## config.mk

```make
export PLATFORM = asap7
export DESIGN_NAME = imem_loader
export DESIGN_NICKNAME = d
export VERILOG_FILES = /design/src/rtl/imem_loader.sv
export SDC_FILE = /design/constraint.sdc
export NUM_CORES = 1
export LEC_CHECK = 0
export ABC_AREA = 1
export BUFFER_PORTS_ARGS = -buffer_cell BUFx3_ASAP7_75t_R
export CELL_PAD_IN_SITES_DETAIL_PLACEMENT = 2
export CELL_PAD_IN_SITES_GLOBAL_PLACEMENT = 2
export CORE_ASPECT_RATIO = 0.8
export CORE_MARGIN = 3
export CORE_UTILIZATION = 40
export CORNER = TC
export DETAILED_ROUTE_END_ITERATION = 16
export PLACE_DENSITY = 0.88
export SLEW_MARGIN = 20
export SYNTH_ARGS = -nofsm -noshare
export SYNTH_HDL_FRONTEND = slang
export SYNTH_SLANG_ARGS = --single-unit
```

## constraint.sdc

```tcl
# times in ps, capacitances in fF
create_clock -name clk_i -period 485 [get_ports clk_i]
set_clock_uncertainty 15 [all_clocks]
set_input_delay 97 -clock clk_i [delete_from_list [all_inputs] [get_ports clk_i]]
set_output_delay 97 -clock clk_i [all_outputs]
set_load 1 [all_outputs]
```

## src/rtl/imem_loader.sv

```systemverilog
// Byte-stream program loader: parses a framed image (length, payload, XOR checksum)
// and writes little-endian 32-bit words into the instruction memory while the core is held.
module imem_loader #(
  parameter int XLEN  = 32,
  parameter int DEPTH = 2048
) (
  input  logic            clk_i,
  input  logic            rst_ni,
  input  logic            start_i,
  input  logic [7:0]      byte_i,
  input  logic            byte_valid_i,
  output logic            byte_ready_o,
  output logic            we_o,
  output logic [XLEN-1:0] waddr_o,
  output logic [XLEN-1:0] wdata_o,
  output logic            busy_o,
  output logic            core_hold_o,
  output logic            done_o,
  output logic            err_o
);

  localparam int AW = $clog2(DEPTH * 4);

  localparam logic [2:0] S_IDLE  = 3'd0;
  localparam logic [2:0] S_LEN   = 3'd1;
  localparam logic [2:0] S_DATA  = 3'd2;
  localparam logic [2:0] S_CSUM  = 3'd3;
  localparam logic [2:0] S_DONE  = 3'd4;
  localparam logic [2:0] S_ERROR = 3'd5;

  logic [2:0]      state;
  logic [1:0]      byte_cnt;
  logic [AW-3:0]   word_cnt;
  logic [XLEN-1:0] len_q;
  logic [XLEN-1:0] asm_q;
  logic [7:0]      csum_q;
  logic [XLEN-1:0] asm_next;
  logic            accept;

  // Bytes enter at the top and shift down, so the first byte ends up in [7:0].
  assign asm_next = {byte_i, asm_q[XLEN-1:8]};
  assign accept   = byte_valid_i && byte_ready_o;

  assign byte_ready_o = (state == S_LEN) || (state == S_DATA) || (state == S_CSUM);
  assign busy_o       = byte_ready_o;
  assign core_hold_o  = busy_o || (state == S_ERROR);
  assign done_o       = (state == S_DONE);
  assign err_o        = (state == S_ERROR);

  always_ff @(posedge clk_i or negedge rst_ni) begin
    if (!rst_ni) begin
      state    <= S_IDLE;
      byte_cnt <= '0;
      word_cnt <= '0;
      len_q    <= '0;
      asm_q    <= '0;
      csum_q   <= '0;
      we_o     <= 1'b0;
      waddr_o  <= '0;
      wdata_o  <= '0;
    end else begin
      we_o <= 1'b0;
      case (state)
        S_IDLE, S_DONE, S_ERROR: begin
          if (start_i) begin
            state    <= S_LEN;
            byte_cnt <= '0;
            word_cnt <= '0;
            len_q    <= '0;
            asm_q    <= '0;
            csum_q   <= '0;
          end
        end
        S_LEN: begin
          if (accept) begin
            asm_q    <= asm_next;
            byte_cnt <= byte_cnt + 2'd1;
            if (byte_cnt == 2'd3) begin
              len_q <= asm_next;
              if (asm_next > XLEN'(DEPTH)) state <= S_ERROR;
              else if (asm_next == '0)     state <= S_CSUM;
              else                         state <= S_DATA;
            end
          end
        end
        S_DATA: begin
          if (accept) begin
            asm_q    <= asm_next;
            csum_q   <= csum_q ^ byte_i;
            byte_cnt <= byte_cnt + 2'd1;
            // Write stage: the completed word is presented one cycle after its last byte.
            if (byte_cnt == 2'd3) begin
              we_o     <= 1'b1;
              wdata_o  <= asm_next;
              waddr_o  <= XLEN'({word_cnt, 2'b00});
              word_cnt <= word_cnt + (AW-2)'(1);
              if (XLEN'(word_cnt) == len_q - XLEN'(1)) state <= S_CSUM;
            end
          end
        end
        S_CSUM: begin
          if (accept) state <= (byte_i == csum_q) ? S_DONE : S_ERROR;
        end
        default: state <= S_IDLE;
      endcase
    end
  end

endmodule

```

== Yosys cells after proc, flatten, opt, wreduce, memory -nomap -nowiden ==
Index checks and enable logic that the tools add are counted.
W data, S select, Z words.
Word-level totals
  output and inout port bits: 70
  register bits after elaboration: 132
  word-level logic and storage cells: 77
Operators by class
  add/subtract/negate cells: 3
  order comparisons: 1
  bitwise gates (word level): 1
  multiplexer cells: 30
  equal/unequal tests: 16
  reduce and logical (&&, ||, !) cells: 17
Operators with widths (number)
  $mux W32: 4
  $pmux W32 S2: 2
  $mux W11: 3
  $eq A11 B32 Y1: 1
  $gt A32 B12 Y1 const B: 1
  $logic_not A32 Y1: 1
  $sub A32 B1 Y32 const B: 1
  $mux W3: 8
  $pmux W11 S2: 1
  $mux W8: 2
  $pmux W8 S2: 1
  $pmux W3 S4: 1
  $add A11 B1 Y11 const B: 1
  $reduce_and A3 Y1: 3
  $eq A8 B8 Y1: 1
  $ne A2 B1 Y1 const B: 4
  $ne A2 B2 Y1 const B: 4
  $reduce_and A4 Y1: 2
  $xor A8 B8 Y8: 1
  $reduce_and A7 Y1: 1
  $eq A3 B2 Y1 const B: 2
  $eq A3 B3 Y1 const B: 2
  $reduce_bool A2 Y1: 3
  $mux W1: 5
  10 further kinds: 13

== Logic depth before layout (Yosys ltp) ==
Gate-level depths: netlist (run 1).
  word-level depth: 6
  depth in mapped cells: 15
  gate-level depth less buffers: 14

== Worst setup path before layout (run 1) ==
Ideal clock, no wire load.
  path kind: register -> register
  start: register len_q[11]
  end: register state[0]
  arrival time: 335.1 ps
  setup slack: 113.7 ps
  clock period less this slack: 371.3 ps
  setup time: 21.3 ps
  buffers on the path: 0
  data required time: 448.7 ps
  cell stages (with the launch flop): 14
  cells stage by stage: DFFASRHQNx1 > NAND2x2 > NOR2x1 > NAND2x1 > NOR2x2 > XOR2x2 > INVx1 > NAND2x1 > NOR2x1 > NAND2x1 > NOR2x1 > AOI21x1 > NAND2x1 > NAND2x2
Between the ends
  longest elaborated chain between the ends: 4
RTL lines
  from (decl): line 34  | logic [XLEN-1:0] len_q;
  from (signal assigned): line 79  | len_q <= asm_next;
  $sub A32 B1 Y32: line 97  | if (XLEN'(word_cnt) == len_q - XLEN'(1)) state <= S_CSUM;
  $eq A11 B32 Y1: line 97
  $ne A2 B1 Y1 (no source line)
  $reduce_and A7 Y1 (no source line)
  to (signal assigned): line 102  | if (accept) state <= (byte_i == csum_q) ? S_DONE : S_ERROR;
  to (decl): line 31  | logic [2:0] state;
Every way passes these cells.
A chain may end at the register's enable or synchronous reset.

== Final worst setup path (run 1) ==
  start: register state[1]
  end: register word_cnt[6]
Between the ends
  longest elaborated chain between the ends: 6
  elaborated cells on any way between the ends: 16
RTL lines
  $eq A3 B1 Y1 / $eq A3 B2 Y1 (equally long branches): line 44, 63
  $logic_or A1 B1 Y1 (2 in series): line 44  | assign byte_ready_o = (state == S_LEN) || (state == S_DATA) || (state == S_CSUM);
  $logic_and A1 B1 Y1: line 42  | assign accept = byte_valid_i && byte_ready_o;
  $ne A2 B2 Y1 (no source line)
  $reduce_and A4 Y1 (no source line)
  to (signal assigned): line 96  | word_cnt <= word_cnt + (AW-2)'(1);
  to (decl): line 33  | logic [AW-3:0] word_cnt;
Parallel ways exist; a longest one is shown, timed or not.

==> results.tsv, run 1 <==
stage	metric	value	unit
floorplan	initial_core_util	41.37	%
timing	finalSetupViolations	0	
status	status	complete, no violations	
route	antenna_left	0	
worst_setup_path	startpoint	state[1]$_DFFE_PN0P_	
worst_setup_path	arrival	480	ps
floorplan	core	273.2	µm²
worst_setup_path	worstSetupStartpointType	register	
worst_setup_path	path_class	reg -> reg	
yosys	synthCells	868	
cells_and_area	drive_above_1_share	16.81	%
route	vias	8222	
floorplan	placementRows	54	
yosys	synthArstFlopShare	100.0	%
timing	max_freq	2.295	GHz
route	drt_iter0_drc	172	
yosys	ys_seq_area_share	41.59	%
cells_and_area	n_antenna_cell	0	
placed_design	portBuffers	60	
clock_tree	cts-resized-gates	0	
route	drcViolationCount	0	
clock_tree	htree_levels	4	
global_routing	overflow	0	
timing	slew_headroom	48.58	%
yosys	ys_types	32	
timing	timing.hold.ws	6.372	ps
global_routing	grt_pass1_wl	4547	µm
clock_tree	path_clk_slew	15	ps
cells_and_area	layout.nets	1058	
yosys	syn-cell-area	113.0	µm²
clock_tree	clock_latency	87	ps
yosys	syn_avg_cell_area	0.1302	µm²
timing	drv_slew	0	
global_routing	grt_max_degree	94	
power_and_ir_drop	leakage	0.09712	µW
timing	finalCriticalPeriod	435.7	ps
power_and_ir_drop	cellPowerDensity	7358	nW/µm²
placed_design	place.gp.congestion	0.5882	
worst_setup_path	cp-end-kind	register	
power_and_ir_drop	vdd_ir_drop_max	2.231	mV
route	routed_wl	3079	µm
timing	max_slew.worst_pin.slew	164.5	ps
timing	rsz0062_at_grt	false	
worst_setup_path	cp_max_fo	14	
yosys	ys_seq_elements	124	
route	drt_first_pass_iters	4	
clock_tree	post-cts-setup-buffer-count	0	
timing	finalHoldViolCount	0	
clock_tree	cts_tree	built	
clock_tree	cts_root_buf	BUFx4	
clock_tree	clock_path_buffers	2	
route	viasPerCell	7.045	
flow_run	max_cap_viol_count	0	
clock_tree	cts.sinks	124	
yosys	yosys_most_used_dff	DFFASRHQNx1	
floorplan	die_x	24.79	µm
floorplan	dieArea	521.5	µm²
timing	finalCritPeriodShare	89.83	%
cells_and_area	syn_to_final_growth	14.78	%
floorplan	die_h	21.03	µm
global_routing	grt_use_total	7.017	%
placed_design	hpwl	2374	µm
worst_setup_path	r2r_start	state[1]$_DFFE_PN0P_	
hold_path	hp-class	in -> async	
power_and_ir_drop	power.total	954.5	µW
yosys	yosysWarningCount	1	
clock_tree	postCtsHoldBufs	0	
worst_setup_path	cp_data_required_time	529	ps
clock_tree	cts-buffers-inserted	17	
global_routing	grt_pass1_vias	7632	
floorplan	pin_count	82	
route	wl_per_cell	2.638	µm
timing	setup_tns	0	ps
## routing by layer
metal / vias to the layer above / routed length [µm] / track usage, %
M4: 81 / 296 / 2.802
M6: 0 / 0 / 0
M2: 4739 / 1224 / 15.92
M7: - / 0 / 0
M1: 2955 / - / -
M3: 447 / 1455 / 13.72
M5: 0 / 103 / 1.668
## critical path, stage by stage, from the launching register on
cell and delay (ps):
DFFASRHQNx1 85, INVx1 44, NAND3x1 73, NOR2x1 27, NOR2x1 41, AO21x1 38, INVx1 37, OA21x2 33
OAI22x1 13
## layout make-up
| type | count | area (µm²) |
|---|---|---|
| clock buffers | 20 | 3.893 |
| clock inverters | 12 | 1.268 |
| fillers | 1847 | 143.5 |
| inverters | 151 | 6.619 |
| multi-input cells | 538 | 55.35 |
| flip-flops and latches | 124 | 47.01 |
| well taps | 108 | 3.149 |
| tie cells | 145 | 6.342 |
| repair buffers | 69 | 6.094 |
## cell families (layout without fill, tap and decap cells)
kind of cell | after synthesis | count (layout) | synth area share [%]
AND/OR/NAND/NOR | 336 | 336 | 28.54
buffers and inverters | 204 | 252 | 9.354
AO/OA/AOI/OAI | 171 | 171 | 16.02
flip-flops | 124 | 124 | 41.59
XOR/XNOR | 31 | 31 | 4.412
other | 2 | 145 | 0.07741
## report_power, final
part | internal [µW] | total (µW) | switching (µW)
combinational | 132 | 279 | 147
clock | 176 | 316 | 140
sequential | 327 | 359 | 32.5
## cell usage in the layout, fill, tap and decap left out, types with 16 or more instances in the layout
cell type / count
TIEHIx1: 124
AO21x1: 74
NAND2x1: 97
XOR2x2: 24
BUFx3: 68
NOR2x1: 83
INVx1: 150
OAI21x1: 34
AOI21x1: 23
TIELOx1: 21
AND3x1: 67
BUFx10: 16
NAND3x1: 19
OR3x1: 19
AND2x2: 18
DFFASRHQNx1: 124
AO22x1: 24
## cell usage after synthesis, drive strengths merged (2+ instances only)
library cell / n / share of area (%)
AND2: 18 / 1.4
AND3: 67 / 5.2
AND4: 7 / 0.63
AO21: 74 / 5.7
AO22: 24 / 2.8
AO32: 2 / 0.21
AOI21: 23 / 2.4
BUF: 53 / 3.5
DFFASRHQN: 124 / 42
INV: 151 / 5.9
NAND2: 107 / 8.8
NAND3: 19 / 2.7
NOR2: 90 / 7.3
NOR3: 4 / 0.57
OA21: 10 / 0.90
OAI21: 34 / 3.5
OAI22: 2 / 0.26
OR3: 19 / 1.5
OR4: 4 / 0.36
XNOR2: 6 / 0.85
XOR2: 25 / 3.6
## final timing paths
check                                          end  slack (ps)  cells past startpoint
max                        word_cnt[6]$_DFFE_PN0P_          49                      8
min                         wdata_o[2]$_DFFE_PN0P_           6                      1
max reg2reg                word_cnt[6]$_DFFE_PN0P_          49                      8
min reg2reg                  csum_q[3]$_DFFE_PN0P_          43                      1
max in group asynchronous  wdata_o[30]$_DFFE_PN0P_         317                      2
min in group clk_i           asm_q[25]$_DFFE_PN0P_          24                      2
## registers in the layout, indices dropped and copies added (netlist names)
signal,count
word_cnt,11
csum_q,8
byte_cnt,2
state,3
asm_q,24
len_q,32
waddr_o,11
we_o,1
wdata_o,32
## through the flow
step                cells  area (µm²)  utilization, %  setup slack, ps
detailed placement   1135       124.6           45.59            59.83
global route         1167       129.7           47.48            34.32
finish               1167       129.7           47.48            49.34
global placement     1135       124.6           45.59            71.01
CTS                  1167       129.7           47.48            52.60
floorplan            1011       119.3               -            113.7
No activity file was read; power rests on OpenSTA's default activity.
==> run 2, diff against run 1 <==
BUFFER_PORTS_ARGS = default   (was -buffer_cell BUFx3_ASAP7_75t_R)
CORE_ASPECT_RATIO = 0.9   (was 0.8)
CORE_UTILIZATION = 42   (was 40)
CTS_CLUSTER_SIZE = 14   (was default)
DONT_BUFFER_PORTS = 1   (was default)
==> run 2 against run 1 <==
Global-route usage is 0.27 points higher. Largest cell class unchanged. Sequential power barely moved. Critical path type unchanged. Total power decreased by 6.0%. Cell count fell by 4.1%. Largest power group unchanged. Register-to-register slack hardly changed. Clock power grew 4%. Via count decreased by 3.3%. Combinational power is 24% lower.
==> results.tsv, run 2 (synthesis gave the netlist of run 1 again) <==
stage	metric	value	unit
worst_setup_path	r2r_start	state[2]$_DFFE_PN0P_	
floorplan	core	260.5	µm²
status	status	complete, no violations	
floorplan	initial_core_util	43.39	%
clock_tree	clock_path_buffers	2	
worst_setup_path	reg2reg_to	len_q[13]$_DFFE_PN0P_	
worst_setup_path	worstSetupStartpointType	register	
route	vias	7952	
timing	finalCriticalPeriod	435.2	ps
cells_and_area	final_cell_mix	150 x INVx1, 124 x DFFASRHQNx1, 124 x TIEHIx1, 97 x NAND2x1, 83 x NOR2x1	
global_routing	overflow	0	
global_routing	grt_pass1_wl	4551	µm
clock_tree	cts_tree	built	
cells_and_area	top_regs	len_q (32), wdata_o (32), asm_q (24)	
clock_tree	clock_latency	86	ps
cells_and_area	n_antenna_cell	0	
clock_tree	cts_root_buf	BUFx4	
floorplan	die_x	23.29	µm
hold_path	holdPathStages	1	
power_and_ir_drop	vdd_ir_drop_max	1.918	mV
cells_and_area	final_util	48.62	%
timing	max_slew.worst_pin.slew	151.7	ps
cells_and_area	drive_above_1_share	12.51	%
worst_setup_path	cp-end-kind	register	
clock_tree	path_clk_slew	17	ps
route	drt_iter0_drc	178	
route	dr_wl_m3	1566	µm
floorplan	placementRows	56	
clock_tree	cts.sinks	124	
placed_design	place.gp.congestion	0.5966	
clock_tree	post-cts-setup-buffer-count	0	
cells_and_area	final_common_cell	INVx1	
worst_setup_path	path_class	reg -> reg	
hold_path	hp-class	in -> reg	
hold_path	hold-path-endpoint	asm_q[27]$_DFFE_PN0P_	
flow_run	max_cap_viol_count	0	
global_routing	grt_use_total	7.290	%
cells_and_area	layout.nets	1006	
timing	drv_slew	0	
power_and_ir_drop	leakage	0.09103	µW
worst_setup_path	arrival	483	ps
floorplan	dieArea	502.2	µm²
cells_and_area	syn_to_final_growth	12.06	%
clock_tree	cts-buffers-inserted	17	
route	drcViolationCount	0	
placed_design	placed_area	119.3	µm²
timing	setup_tns	0	ps
worst_setup_path	rr_worst_depth	6	
worst_setup_path	cp_data_required_time	533	ps
clock_tree	postCtsHoldBufs	1	
global_routing	grt_max_degree	125	
route	routed-wl-m4	280	µm
route	viasPerCell	7.106	
floorplan	pin_count	82	
timing	slew_headroom	52.60	%
timing	rsz0062_at_grt	false	
placed_design	portBuffers	0	
power_and_ir_drop	cellPowerDensity	7084	nW/µm²
route	drt_first_pass_iters	6	
timing	finalSetupViolations	0	
route	wl_m2	1149	µm
route	antenna_left	0	
clock_tree	htree_levels	4	
cells_and_area	design_area	126.6	µm²
worst_setup_path	cp_max_fo	19	
global_routing	grt_pass1_vias	7384	
hold_path	min_from	byte_i[3]	
placed_design	hpwl	2269	µm
timing	finalCritPeriodShare	89.73	%
worst_setup_path	ff2ff_setup_slack	50	ps
floorplan	die_h	21.56	µm
route	wl_per_cell	2.763	µm
timing	max_freq	2.298	GHz
route	routed_wl	3092	µm
timing	finalHoldViolCount	0	
run 2: cell count changes in the layout (fill, tap and decap cells not counted), sizes merged:
cell	before	now
BUF	89	35
CKINVDC	1	5
INV	162	160
run 2: final cells by class:
cell class,instances,area [µm²]
Fill cell,1677,133.8
Multi-Input combinational cell,538,55.35
Sequential cell,124,47.01
Inverter,151,6.619
Tie cell,145,6.342
Clock buffer,18,3.572
Tap cell,112,3.266
Clock inverter,14,2.566
Timing Repair Buffer,17,1.925
run 2: per-layer routing:
| layer | up-vias | part of all wire, % | global-route usage (%) |
|---|---|---|---|
| M1 | 2851 | - | - |
| M2 | 4567 | 37 | 15.83 |
| M3 | 455 | 51 | 15.33 |
| M4 | 77 | 9.1 | 2.382 |
| M5 | 2 | 3.1 | 1.750 |
| M6 | 0 | 0 | 0 |
| M7 | - | 0 | 0 |
run 2: critical path: stages (launching register included):
cell	delay, ps
DFFASRHQNx1	108
NAND3x1	102
INVx1	30
AO21x1	30
INVx1	49
BUFx6f	41
AO21x1	28
run 2: worst max path at each step:
stage / start / end / slack [ps] / depth (start not counted)
2_1_floorplan: len_q[11]$_DFFE_PN0P_ / state[0]$_DFFE_PN0P_ / 114 / 13
3_3_place_gp: state[2]$_DFFE_PN0P_ / state[0]$_DFFE_PN0P_ / 75 / 13
3_5_place_dp: state[2]$_DFFE_PN0P_ / state[0]$_DFFE_PN0P_ / 70 / 13
4_1_cts: state[2]$_DFFE_PN0P_ / core_hold_o / 58 / 3
5_1_grt: state[2]$_DFFE_PN0P_ / len_q[13]$_DFFE_PN0P_ / 38 / 6
6_report: state[2]$_DFFE_PN0P_ / len_q[13]$_DFFE_PN0P_ / 50 / 6
run 2: power breakdown:
group | internal (µW) | switching, µW
Clock | 172 | 156
Combinational | 82.4 | 130
Sequential | 326 | 30.8
run 2: through the flow:
stage          power (µW)  hold WS, ps  cells  setup slack, ps
3_3_place_gp        566.2        42.91   1077            74.92
3_5_place_dp        570.0        44.11   1077            69.77
4_1_cts             902.0        1.180   1110            57.96
6_report            897.2        5.393   1119            49.79
2_1_floorplan       535.7        41.23   1011            113.7
5_1_grt             931.0       0.4090   1119            37.90
==> run 3, diff against run 2 <==
MAX_ROUTING_LAYER = M5   (was default)
==> run 3 against run 2 <==
Via count is 1.3% lower. Combinational power hardly changed. Cell count hardly changed. Critical path type unchanged.
==> results.tsv, run 3 (synthesis gave the netlist of run 1 again) <==
stage	metric	value	unit
clock_tree	cts.sinks	124	
clock_tree	cts-buffers-inserted	17	
global_routing	grt_pass1_wl	4534	µm
floorplan	dieArea	502.2	µm²
power_and_ir_drop	leakage	0.09215	µW
flow_run	max_cap_viol_count	0	
route	antenna_left	0	
global_routing	grt_max_degree	125	
floorplan	core	260.5	µm²
floorplan	die_h	21.56	µm
clock_tree	cts_tree	built	
global_routing	grt_pass1_vias	7412	
worst_setup_path	arrival	494	ps
cells_and_area	drive_above_1_share	12.60	%
floorplan	die_x	23.29	µm
timing	finalCriticalPeriod	432.5	ps
global_routing	grt_use_total	9.477	%
cells_and_area	layout.nets	1007	
worst_setup_path	cp_slowest_cell	DFFASRHQNx1	
timing	setup_tns	0	ps
worst_setup_path	crit_chain	NAND3x1 > INVx1 > AO21x1 > INVx1 > BUFx6f > OR3x1 > OAI21x1	
clock_tree	cts_root_buf	BUFx4	
route	drt_iter0_drc	163	
timing	rsz0062_at_grt	false	
placed_design	hpwl	2272	µm
timing	max_freq	2.312	GHz
cells_and_area	top_regs	len_q (32), wdata_o (32), asm_q (24)	
timing	drv_slew	0	
power_and_ir_drop	cellPowerDensity	7123	nW/µm²
cells_and_area	multi_input_area	55.35	µm²
placed_design	placed_area	119.3	µm²
worst_setup_path	cp_max_fo	19	
timing	finalHoldViolCount	0	
cells_and_area	nFillCells	1666	
route	drt_first_pass_iters	4	
route	viasPerCell	7.005	
power_and_ir_drop	power.total	912.1	µW
power_and_ir_drop	vdd_ir_drop_max	2.784	mV
cells_and_area	final_cell_mix	150 x INVx1, 124 x DFFASRHQNx1, 124 x TIEHIx1, 97 x NAND2x1, 83 x NOR2x1	
floorplan	pin_count	82	
worst_setup_path	cp-end-kind	register	
route	routed_wl	3049	µm
status	status	complete, no violations	
clock_tree	clock_path_buffers	2	
placed_design	place.gp.congestion	0.6598	
worst_setup_path	path_class	reg -> reg	
worst_setup_path	cp_data_required_time	547	ps
route	vias	7846	
timing	finalSetupViolations	0	
timing	max_slew.worst_pin.slew	155.1	ps
cells_and_area	final-seq-area	47.01	µm²
floorplan	initial_core_util	43.39	%
floorplan	placementRows	56	
clock_tree	htree_levels	4	
route	wl_per_cell	2.722	µm
worst_setup_path	cp_slowest_stage_delay	109	ps
worst_setup_path	crit_path_frequent_cell	INVx1	
cells_and_area	final_common_cell	INVx1	
clock_tree	postCtsHoldBufs	4	
placed_design	portBuffers	0	
cells_and_area	n_antenna_cell	0	
worst_setup_path	worstSetupStartpointType	register	
cells_and_area	syn_to_final_growth	13.31	%
clock_tree	post-cts-setup-buffer-count	0	
hold_path	hp-class	in -> reg	
clock_tree	clock_latency	88	ps
timing	slew_headroom	51.52	%
global_routing	overflow	0	
cells_and_area	design_area	128.1	µm²
route	drcViolationCount	0	
clock_tree	path_clk_slew	20	ps
timing	finalCritPeriodShare	89.17	%
## run 3: power by group
| group | leakage (µW) | switching (µW) | total, µW | internal, µW |
|---|---|---|---|---|
| logic | 0.0638 | 132 | 215 | 83.5 |
| registers | 0.0207 | 30.7 | 357 | 326 |
| clock network | 0.00767 | 170 | 340 | 170 |
| total | 0.0921 | 332 | 912 | 580 |
## run 3: through the flow
step	utilization, %	hold WS, ps	std cells	setup slack, ps
2_1_floorplan	-	41.23	1011	113.7
3_3_place_gp	45.81	42.72	1077	72.34
3_5_place_dp	45.81	43.58	1077	66.77
4_1_cts	48.69	0.07265	1113	54.92
5_1_grt	49.17	7.495	1120	37.95
6_report	49.17	9.706	1120	52.50
## run 3: path summary, 6_finish.rpt
check,start,slack [ps],cells past startpoint,to
worst max-delay path,state[2]$_DFFE_PN0P_,53,7,len_q[9]$_DFFE_PN0P_
worst min-delay path,byte_i[7],10,2,wdata_o[31]$_DFFE_PN0P_
worst max register to register,state[2]$_DFFE_PN0P_,53,7,len_q[9]$_DFFE_PN0P_
worst min register to register,csum_q[2]$_DFFE_PN0P_,43,1,csum_q[2]$_DFFE_PN0P_
max in group asynchronous,rst_ni,335,3,len_q[30]$_DFFE_PN0P_
min in group asynchronous,rst_ni,13,2,wdata_o[6]$_DFFE_PN0P_
## run 3: area by class of cell
cell class | instances | area share (%)
Multi-Input combinational cell | 538 | 43.22
Sequential cell | 124 | 36.71
Inverter | 151 | 5.169
Tie cell | 145 | 4.953
Clock inverter | 15 | 2.926
Clock buffer | 17 | 2.630
Tap cell | 112 | 2.550
Timing Repair Buffer | 18 | 1.844
## run 3: critical path, delay by kind of cell (launching register included)
family | cells | cell delay, ps
AO/OA/AOI/OAI | 2 | 43
buffers and inverters | 3 | 119
flip-flops | 1 | 109
AND/OR/NAND/NOR | 2 | 125
## run 3: per-layer routing
metal | share of wire, % | wire length, µm | track usage, % | up-vias
M1 | - | - | - | 2854
M2 | 38 | 1158 | 16.02 | 4521
M3 | 50 | 1525 | 14.94 | 393
M4 | 8.4 | 255 | 2.413 | 78
M5 | 3.6 | 110 | 1.902 | 0
M6 | 0 | 0 | - | 0
M7 | 0 | 0 | - | -
